<file path="config.mk">
export PLATFORM = asap7
export DESIGN_NAME = event_input_conditioner
export DESIGN_NICKNAME = d
export VERILOG_FILES = /design/src/rtl/event_cond_pkg.sv /design/src/rtl/event_line_detect.sv /design/src/rtl/event_input_conditioner.sv
export SDC_FILE = /design/constraint.sdc
export NUM_CORES = 1
export LEC_CHECK = 0
export BUFFER_PORTS_ARGS = -buffer_cell BUFx4_ASAP7_75t_R
export CORE_MARGIN = 1.5
export CORE_UTILIZATION = 55
export CORNER = BC
export CTS_CLUSTER_DIAMETER = 8
export DETAILED_ROUTE_END_ITERATION = 12
export GPL_ROUTABILITY_DRIVEN = 0
export PLACE_DENSITY = 0.77
export SYNTH_ARGS = -nofsm -noshare
export SYNTH_HDL_FRONTEND = slang
export SYNTH_SLANG_ARGS = --single-unit
</file>
<file path="constraint.sdc">
# times in ps, capacitances in fF
create_clock -name HCLK -period 410 [get_ports HCLK]
set_input_delay 61.5 -clock HCLK [delete_from_list [all_inputs] [get_ports HCLK]]
set_output_delay 61.5 -clock HCLK [all_outputs]
set_load 0.5 [all_outputs]
</file>
<file path="src/rtl/event_cond_pkg.sv">
// Shared constants for the event input conditioner:
// register indices, line count and the per-line mode encoding.
package event_cond_pkg;

    localparam int NUM_LINES = 32;

    localparam logic [2:0] REG_MODE_LO = 3'd0;
    localparam logic [2:0] REG_MODE_HI = 3'd1;
    localparam logic [2:0] REG_MASK    = 3'd2;
    localparam logic [2:0] REG_SW_TRIG = 3'd3;
    localparam logic [2:0] REG_LEVEL   = 3'd4;
    localparam logic [2:0] REG_CAPTURE = 3'd5;

    typedef enum logic [1:0] {
        MODE_OFF   = 2'b00,
        MODE_RISE  = 2'b01,
        MODE_FALL  = 2'b10,
        MODE_LEVEL = 2'b11
    } line_mode_e;

endpackage

</file>
<file path="src/rtl/event_line_detect.sv">
// One event line: two-flop synchroniser, history flop and mode-selected
// edge/level detection. The history flop runs regardless of mode.
module event_line_detect
    import event_cond_pkg::*;
(
    input  logic       clk,
    input  logic       rst,
    input  logic       raw,
    input  line_mode_e mode,
    output logic       level,
    output logic       detect
);

    logic sync1;
    logic sync2;
    logic prev;

    always_ff @(posedge clk) begin
        if (rst) begin
            sync1 <= 1'b0;
            sync2 <= 1'b0;
            prev  <= 1'b0;
        end else begin
            sync1 <= raw;
            sync2 <= sync1;
            prev  <= sync2;
        end
    end

    always_comb begin
        detect = 1'b0;
        case (mode)
            MODE_RISE:  detect = sync2 & ~prev;
            MODE_FALL:  detect = ~sync2 & prev;
            MODE_LEVEL: detect = sync2;
            default:    detect = 1'b0;
        endcase
    end

    assign level = sync2;

endmodule

</file>
<file path="src/rtl/event_input_conditioner.sv">
// APB-configured conditioner turning 32 asynchronous event lines into
// registered one-cycle pulses or level requests, plus software triggers.
module event_input_conditioner
    import event_cond_pkg::*;
#(
    parameter int APB_ADDR_WIDTH = 12
) (
    input  logic                      HCLK,
    input  logic                      HRESET,
    input  logic [APB_ADDR_WIDTH-1:0] PADDR,
    input  logic [31:0]               PWDATA,
    input  logic                      PWRITE,
    input  logic                      PSEL,
    input  logic                      PENABLE,
    output logic [31:0]               PRDATA,
    output logic                      PREADY,
    output logic                      PSLVERR,
    input  logic [31:0]               event_i,
    output logic [31:0]               signal_o
);

    logic        access;
    logic        wr_access;
    logic        rd_access;
    logic [2:0]  idx;
    logic [31:0] mode_lo;
    logic [31:0] mode_hi;
    logic [31:0] mask;
    logic [31:0] capture;
    logic [31:0] level;
    logic [31:0] detect;
    logic [31:0] sw_trig;
    logic [31:0] cap_clr;
    logic [63:0] mode_all;
    logic        unused_addr;

    assign access    = PSEL & PENABLE;
    assign wr_access = access & PWRITE;
    assign rd_access = access & ~PWRITE;
    assign idx       = PADDR[4:2];
    // Only the word index is decoded; the rest of the window aliases.
    assign unused_addr = ^{PADDR[APB_ADDR_WIDTH-1:5], PADDR[1:0]};

    assign PREADY  = 1'b1;
    assign PSLVERR = 1'b0;

    assign sw_trig = (wr_access && idx == REG_SW_TRIG) ? PWDATA : '0;
    assign cap_clr = (wr_access && idx == REG_CAPTURE) ? PWDATA : '0;
    assign mode_all = {mode_hi, mode_lo};

    for (genvar gi = 0; gi < NUM_LINES; gi++) begin : g_line
        event_line_detect u_line (
            .clk    (HCLK),
            .rst    (HRESET),
            .raw    (event_i[gi]),
            .mode   (line_mode_e'(mode_all[2*gi +: 2])),
            .level  (level[gi]),
            .detect (detect[gi])
        );
    end

    always_ff @(posedge HCLK) begin
        if (HRESET) begin
            mode_lo  <= '0;
            mode_hi  <= '0;
            mask     <= '0;
            capture  <= '0;
            signal_o <= '0;
        end else begin
            if (wr_access) begin
                case (idx)
                    REG_MODE_LO: mode_lo <= PWDATA;
                    REG_MODE_HI: mode_hi <= PWDATA;
                    REG_MASK:    mask    <= PWDATA;
                    default: ;
                endcase
            end
            // A new detect wins over a same-cycle write-1-to-clear.
            capture  <= (capture & ~cap_clr) | detect;
            signal_o <= (detect & mask) | sw_trig;
        end
    end

    always_comb begin
        PRDATA = '0;
        if (rd_access && !HRESET) begin
            case (idx)
                REG_MODE_LO: PRDATA = mode_lo;
                REG_MODE_HI: PRDATA = mode_hi;
                REG_MASK:    PRDATA = mask;
                REG_LEVEL:   PRDATA = level;
                REG_CAPTURE: PRDATA = capture;
                default:     PRDATA = '0;
            endcase
        end
    end

endmodule

</file>
Word level (Yosys, flattened, before mapping)
Cells that the tools add are included.
{"block": "totals", "register_bits": 256, "inputBits": 81, "out_inout_bits": 66, "word_cells": 383}
{"block": "op_classes", "n_eq_ne": 101, "mux": 36, "bitwise": 137, "n_reduce_logical": 8}
{"operator": "$pmux W32 S5", "count": 1}
{"operator": "$eq A2 B2 Y1 const B", "count": 64}
{"operator": "$mux W32", "count": 3}
{"operator": "$pmux W1 S3", "count": 32}
{"operator": "$and A1 B1 Y1", "count": 67}
{"operator": "$not A1 Y1", "count": 65}
{"operator": "$and A32 B32 Y32", "count": 2}
{"operator": "$eq A2 B1 Y1 const B", "count": 32}
{"operator": "$or A32 B32 Y32", "count": 2}
{"operator": "$not A32 Y32", "count": 1}
{"operator": "$eq A3 B2 Y1 const B", "count": 2}
{"operator": "$eq A3 B3 Y1 const B", "count": 2}
{"operator": "$reduce_and A2 Y1", "count": 3}
{"operator": "$eq A3 B1 Y1 const B", "count": 1}
{"operator": "$logic_and A1 B1 Y1", "count": 3}
{"operator": "$logic_not A3 Y1", "count": 1}
{"operator": "$logic_not A1 Y1", "count": 1}

Longest topological paths before layout
Gate-level depths: netlist of run 1.
{"block": "logic_depth", "depth_word": 7, "ltp_mapped": 7}

Hierarchy
Synthesis of run 1 repeated with hierarchy kept, for this count alone.
{"block": "unflattened", "cells_unflattened": 1369, "area_unflattened_um2": 168.938}
{"module": "event_input_conditioner", "n_inst": 1, "cells_per_inst": 953, "area_per_inst_um2": 115.751, "seq_area_each_um2": 46.656}
{"module": "event_line_detect", "n_inst": 32, "cells_per_inst": 13, "area_per_inst_um2": 1.662, "seq_area_each_um2": 0.875}

Least setup slack after synthesis of run 1
No wires, ideal clock.
{"block": "synth_timing", "path_type": "input-to-output", "start": "input port PADDR[2]", "end": "output port PRDATA[10]", "t_arrival_ps": 181.8, "required_ps": 348.5, "slack_ps": 166.7, "stages": 7, "path_buffers": 3, "cell_sequence": "BUFx6f > OR2x2 > BUFx6f > OR2x6 > BUFx3 > OA211x2 > AOI21x1"}
{"block": "synth_via", "elab_chain_len": 3, "elab_cells_between_ends": 7, "cone_classes": "4 x eq/ne; 2 x mux; 1 x reduce/logical"}
{"element": "start, declared", "line_no": "event_input_conditioner.sv:10", "source": "input logic [APB_ADDR_WIDTH-1:0] PADDR,"}
{"element": "$eq A3 B3 Y1, or another cell as far along", "line_no": "event_input_conditioner.sv:87", "source": "case (idx)"}
{"element": "$pmux W32 S5 (*)", "line_no": "event_input_conditioner.sv:87"}
{"element": "$mux W32 (*)", "line_no": "event_input_conditioner.sv:86", "source": "if (rd_access && !HRESET) begin"}
{"element": "end, declared", "line_no": "event_input_conditioner.sv:15", "source": "output logic [31:0] PRDATA,"}
Every way passes the cells marked *; elsewhere a longest branch is shown, timed or not.

Final worst setup path of run 1
{"block": "layout_timing", "start": "input port PADDR[4]", "end": "output port PRDATA[21]"}
Same word-level chain as after synthesis.

==> results of run 1 <==
[cell type report]
| cell class | instances | area, µm² |
|---|---|---|
| fill | 1536 | 113 |
| clock inverter | 1 | 0.0729 |
| inverter | 147 | 6.47 |
| multi-input combinational | 773 | 79.3 |
| clock buffer | 50 | 7.54 |
| tap | 128 | 3.73 |
| tie | 2 | 0.0875 |
| sequential | 256 | 74.6 |
| timing repair buffer | 177 | 17.4 |
[kinds of logic (layout without fill, tap and decap cells)]
family / count (synthesis) / in the layout / share of synthesized area (%)
AOI/OAI and AO/OA: 301 / 301 / 20.0
DFF: 256 / 256 / 44.2
buffers and inverters: 239 / 375 / 8.89
and+or+nand+nor: 472 / 472 / 26.9
other: 2 / 2 / 0.0518
[what timing repair did]
item / CTS / global route
hold buffers: 0 / 22
hold endpoints to repair: 0 / 22
resized for setup: 0 / 0
[stage by stage]
step / power (mW) / cells / util (%) / cell area, µm²
floorplan: 1.10 / 1270 / - / 169
global placement: 1.14 / 1461 / 59.5 / 180
detailed placement: 1.14 / 1461 / 59.5 / 180
CTS: 1.91 / 1512 / 62.1 / 188
global route: 1.95 / 1534 / 62.6 / 189
finish: 1.91 / 1534 / 62.6 / 189
[registers in the layout, indices dropped and copies added (netlist names)]
signal and count:
capture 32, g_line.u_line.level 32, g_line.u_line.prev 32, g_line.u_line.sync1 32, mask 32, mode_hi 32
mode_lo 32, signal_o 32
[worst min-delay path by stage]
stage,startpoint,to,slack [ps],depth (start not counted)
floorplan,g_line[10].u_line.sync1$_SDFF_PP0_,g_line[10].u_line.level$_SDFF_PP0_,33,1
global placement,g_line[2].u_line.sync1$_SDFF_PP0_,g_line[2].u_line.level$_SDFF_PP0_,33,1
detailed placement,g_line[5].u_line.sync1$_SDFF_PP0_,g_line[5].u_line.level$_SDFF_PP0_,33,1
CTS,event_i[0],g_line[0].u_line.sync1$_SDFF_PP0_,2,2
global route,event_i[26],g_line[26].u_line.sync1$_SDFF_PP0_,0.03,2
finish,event_i[30],g_line[30].u_line.sync1$_SDFF_PP0_,4,2
[synthesized netlist by cell type, types with 2 or more instances]
cell and instances:
DFFHQNx1_ASAP7_75t_R 256, NAND2x1_ASAP7_75t_R 150, OAI21x1_ASAP7_75t_R 8, BUFx2_ASAP7_75t_R 60, INVx1_ASAP7_75t_R 145, AOI21x1_ASAP7_75t_R 50
AND3x1_ASAP7_75t_R 33, AO32x1_ASAP7_75t_R 13, BUFx6f_ASAP7_75t_R 5, OR4x1_ASAP7_75t_R 68, INVx2_ASAP7_75t_R 2, NOR3x1_ASAP7_75t_R 32
AND2x2_ASAP7_75t_R 36, OAI22x1_ASAP7_75t_R 31, BUFx12f_ASAP7_75t_R 6, NOR2x1_ASAP7_75t_R 86, AND4x1_ASAP7_75t_R 34, BUFx3_ASAP7_75t_R 19
AO21x1_ASAP7_75t_R 70, BUFx4f_ASAP7_75t_R 2, OA211x2_ASAP7_75t_R 113, OR2x2_ASAP7_75t_R 25, OA21x2_ASAP7_75t_R 14, OR3x1_ASAP7_75t_R 5
[layer usage]
layer	GRT usage (%)	vias up	share of wire [%]
M1	-	4574	-
M2	25.6	6512	36
M3	21.3	937	47
M4	3.88	120	15
M5	2.30	0	3.1
M6	0	0	0
M7	0	-	0
[power by group]
part	internal [mW]	total, mW	switching [mW]
Combinational	0.0558	0.135	0.0787
Clock	0.458	0.795	0.337
Sequential	0.963	0.982	0.0188
[placed cells by master (no fill, tap or decap), types with 32 or more instances in the layout]
cell type             count
AND4x1_ASAP7_75t_R       34
BUFx4_ASAP7_75t_R       138
NOR3x1_ASAP7_75t_R       32
OR4x1_ASAP7_75t_R        66
NOR2x1_ASAP7_75t_R       86
OA211x2_ASAP7_75t_R     113
DFFHQNx1_ASAP7_75t_R    256
AOI21x1_ASAP7_75t_R      50
AND3x1_ASAP7_75t_R       33
NAND2x1_ASAP7_75t_R     150
AND2x2_ASAP7_75t_R       36
INVx1_ASAP7_75t_R       144
AO21x1_ASAP7_75t_R       70
[critical path, cell delays in order]
cell and delay (ps):
BUFx4_ASAP7_75t_R 29, INVx2_ASAP7_75t_R 31, OR3x1_ASAP7_75t_R 53, BUFx3_ASAP7_75t_R 35, OAI22x1_ASAP7_75t_R 14, OA21x2_ASAP7_75t_R 20
BUFx4_ASAP7_75t_R 17
==> impl_metrics.tcl, run 1 <==
set metrics [dict create \
    hold_viol_final 0 \
    cts_num_sinks 256 \
    synth.lib_cells_used.distinct 31 \
    cts.root.buffer_cell "BUFx4_ASAP7_75t_R" \
    start_util_pct 55.9 \
    nets 1467 \
    max_slew.worst_pin.slew_ps 243 \
    detail_route.first_pass.iterations 4 \
    dieHeight_um 20.5 \
    fmax_mhz 2920 \
    timing.final.setup_violations 0 \
    cp.required_ps 349 \
    critical_path_arrival_ps 280 \
    syn-mean-instance-area_um2 0.133 \
    final_max_slew_viols 0 \
    clkTransAtPathRegs_ps 12 \
    worst_setup_path_end_kind "primary output" \
    final_min_period_over_clock_period_pct 83.4 \
    core-area_um2 302 \
    top_reg_cell_synth "DFFHQNx1_ASAP7_75t_R" \
    timing.critical_path.from_type "input pin" \
    yosysWarnings 1 \
    netlist_top_cells_area "DFFHQNx1_ASAP7_75t_R (44%), OA211x2_ASAP7_75t_R (7.8%), NAND2x1_ASAP7_75t_R (7.8%), NOR2x1_ASAP7_75t_R (4.5%), OR4x1_ASAP7_75t_R (4.1%)" \
    worst-r2r-setup-slack_ps 267 \
    maxSlewHeadroom_pct 24.1 \
    rsz0062_at_grt "no" \
    ant_nets 0 \
    tritoncts "done" \
    setup_crit_path_kind "in -> out" \
    power_density_nw_per_um2 10100 \
    run_status "finished, final reports clean" \
    pin_count_of_the_biggest_net_entering_global_routing 129 \
    die_area_um2 421 \
    fp-row-count 64 \
    post_synth_instance_area_um2 169 \
    r2r.worst_path.cells 4 \
    cts_buffer_depth 3 \
    antenna_cell_count 0 \
    min_tclk_post_route_ps 342 \
    cap_viol_max_count 0 \
    route.vias.total 12100 \
    routed-wl-m3_mm 1.83 \
    clk_latency_ps 74 \
    postLayoutSetupSlackWorst_ps 68.1 \
    final.setup.tns_ps 0 \
    tritoncts.num_buffers 29 \
    post-route-drc-count 0 \
    synth_top_cell_by_area "DFFHQNx1_ASAP7_75t_R" \
    critical_path.reg2reg.endpoint "signal_o[17]$_SDFF_PP0_" \
    area.growth.synth_to_final_pct 11.9 \
    critical_path.max_fanout 25 \
    floorplan.io_pins 147 \
    grt_first_pass_wirelength_mm 5.99 \
    place_ws_ps 77.8 \
    post_cts.repair.setup_buffers 0 \
    place.detailed.hpwl_mm 2.60 \
    worstReg2RegStart "mode_hi[2]$_SDFFE_PP0P_" \
    wl_m2_mm 1.40 \
    grt_overflow 0 \
    synth.yosys.seq_area_share_pct 44.2 \
    startpoint "PADDR[4]" \
    cp_endpoint "PRDATA[21]" \
    register_bit_count_reported_by_yosys 256 \
    drive_gt1_share_pct 30.3 \
    netlist.area_leader.share_pct 44.2 \
    drt-vias-per-instance 7.92 \
    skew_ps 5.49 \
    routed_wire_length_per_instance_um 2.56 \
    hold_class "in -> reg" \
    grt_pass1_vias 11000 \
    share_of_synthesized_registers_carrying_an_async_set_or_reset_pct 0 \
    io_buffers 135 \
    dr.first_iter.drc_count 302 \
    routed_wirelength_mm 3.92 \
    floorplan.die.width_um 20.5 \
    htree_num_levels 1 \
    peakVddDrop_uv 3170 \
    whs_ps 4.28 \
    overall_global_routing_usage_pct 10.9 \
    p_leak_nw 118 \
    m4RoutedLength_um 570 \
    synthesis.instances 1270 \
    syn-num-nets 1351 \
]
No activity file was read; power rests on OpenSTA's default activity.
==> run 2, diff against run 1 <==
CORE_UTILIZATION = 53   (was 55)
PLACE_DENSITY = 0.78   (was 0.77)
clock period = 310 ps   (was 410 ps; I/O delays follow)
==> impl_metrics.tcl, run 2 (same netlist as run 1, synthesis figures left out) <==
set metrics [dict create \
    critical_path_arrival_ps 230 \
    detail_route.first_pass.iterations 4 \
    cts_buffer_depth 3 \
    max_slew.worst_pin.slew_ps 165 \
    start_util_pct 54.0 \
    timing.final.setup_violations 0 \
    routed_wire_length_per_instance_um 2.49 \
    hold_class "in -> reg" \
    floorplan.io_pins 147 \
    pin_count_of_the_biggest_net_entering_global_routing 129 \
    grt_overflow 0 \
    htree_num_levels 1 \
    clk_latency_ps 75 \
    globalRoute.busiestLayer "M2" \
    whs_ps 6.77 \
    grt_first_pass_wirelength_mm 6.10 \
    nets 1549 \
    area.growth.synth_to_final_pct 15.9 \
    fmax_mhz 3620 \
    core-area_um2 313 \
    cp.required_ps 264 \
    maxSlewHeadroom_pct 48.4 \
    rsz0062_at_grt "no" \
    die_area_um2 435 \
    floorplan.die.width_um 20.9 \
    m2_usage_pct 25.7 \
    worst_setup_path_end_kind "primary output" \
    most_frequent_cells_in_the_layout "DFFHQNx1_ASAP7_75t_R (256), NAND2x1_ASAP7_75t_R (150), INVx1_ASAP7_75t_R (144)" \
    use_m3_pct 22.2 \
    antenna_cell_count 0 \
    power_density_nw_per_um2 13100 \
    dr.first_iter.drc_count 271 \
    tritoncts.num_buffers 29 \
    post-route-drc-count 0 \
    placed_instance_area_um2 181 \
    skew_ps 5.43 \
    final_cell_area_um2 196 \
    final_max_slew_viols 0 \
    p_leak_nw 123 \
    dieHeight_um 20.9 \
    clkTransAtPathRegs_ps 13 \
    routed_wirelength_mm 4.03 \
    peakVddDrop_uv 4110 \
    timing.critical_path.from_type "input pin" \
    hold_viol_final 0 \
    global_route.usage.m4_pct 2.81 \
    critical_path.max_fanout 13 \
    ant_nets 0 \
    layout.cells.most_common "DFFHQNx1_ASAP7_75t_R" \
    cts.root.buffer_cell "BUFx4_ASAP7_75t_R" \
    setup_crit_path_kind "in -> out" \
    fp-row-count 65 \
    tritoncts "done" \
    cts-resized-gates 0 \
    grt_pass1_vias 11500 \
    io_buffers 135 \
    cap_viol_max_count 0 \
    final_min_period_over_clock_period_pct 89.0 \
    run_status "finished, final reports clean" \
    overall_global_routing_usage_pct 10.9 \
    drive_gt1_share_pct 34.1 \
    place.detailed.hpwl_mm 2.73 \
    final.setup.tns_ps 0 \
    cts_num_sinks 256 \
    route.vias.total 12500 \
    min_tclk_post_route_ps 276 \
    drt-vias-per-instance 7.71 \
]
run 2: cell types whose count changed in the layout (fill, tap and decap cells not counted), sizes merged:
cell  before  now
BUF      227  309
run 2: cell type report:
cell class | instances | area [µm²]
Sequential cell | 256 | 74.6
Tie cell | 2 | 0.0875
Inverter | 147 | 6.47
Timing Repair Buffer | 259 | 23.9
Clock buffer | 50 | 7.61
Clock inverter | 1 | 0.0729
Tap cell | 130 | 3.79
Multi-Input combinational cell | 773 | 79.3
Fill cell | 1605 | 117
run 2: path summary, 6_finish.rpt:
| path | slack [ps] | to | depth (start not counted) | start |
|---|---|---|---|---|
| setup / recovery | 34 | PRDATA[11] | 7 | PADDR[2] |
| hold / removal | 7 | signal_o[29]$_SDFF_PP0_ | 4 | PWDATA[29] |
| setup reg to reg | 168 | signal_o[8]$_SDFF_PP0_ | 4 | mode_lo[16]$_SDFFE_PP0P_ |
| hold reg to reg | 31 | g_line[14].u_line.level$_SDFF_PP0_ | 1 | g_line[14].u_line.sync1$_SDFF_PP0_ |
run 2: repair_timing:
item / in CTS / in global routing
endpoints found under the hold margin: 130 / 0
hold buffers: 96 / 0
setup buffers: 0 / 0
run 2: critical path, stage by stage:
cell and delay [ps]:
BUFx4_ASAP7_75t_R 23, INVx2_ASAP7_75t_R 19, OR3x1_ASAP7_75t_R 51, BUFx6f_ASAP7_75t_R 29
OAI22x1_ASAP7_75t_R 12, OA21x2_ASAP7_75t_R 19, BUFx4_ASAP7_75t_R 17
run 2: per-stage QoR:
stage | util [%] | total power, mW | std cells | worst slack, ps
6_report | 62.6 | 2.57 | 1618 | 34.0
5_1_grt | 62.6 | 2.61 | 1618 | 32.5
4_1_cts | 62.6 | 2.56 | 1618 | 40.0
3_5_place_dp | 57.9 | 1.51 | 1471 | 39.9
3_3_place_gp | 57.9 | 1.51 | 1471 | 41.1
2_1_floorplan | - | 1.45 | 1270 | 96.7
run 2: per-layer routing:
metal	share of wire [%]	vias up	wire length, µm
M1	-	4738	-
M2	36	6743	1470
M3	48	868	1920
M4	13	132	524
M5	3.0	0	122
M6	0	0	0
M7	0	-	0
run 2: power breakdown:
group	internal [mW]	switching (mW)	total, mW	leakage [nW]
Combinational	0.0911	0.109	0.200	74.8
Clock	0.616	0.450	1.07	6.52
Sequential	1.27	0.0252	1.30	41.9
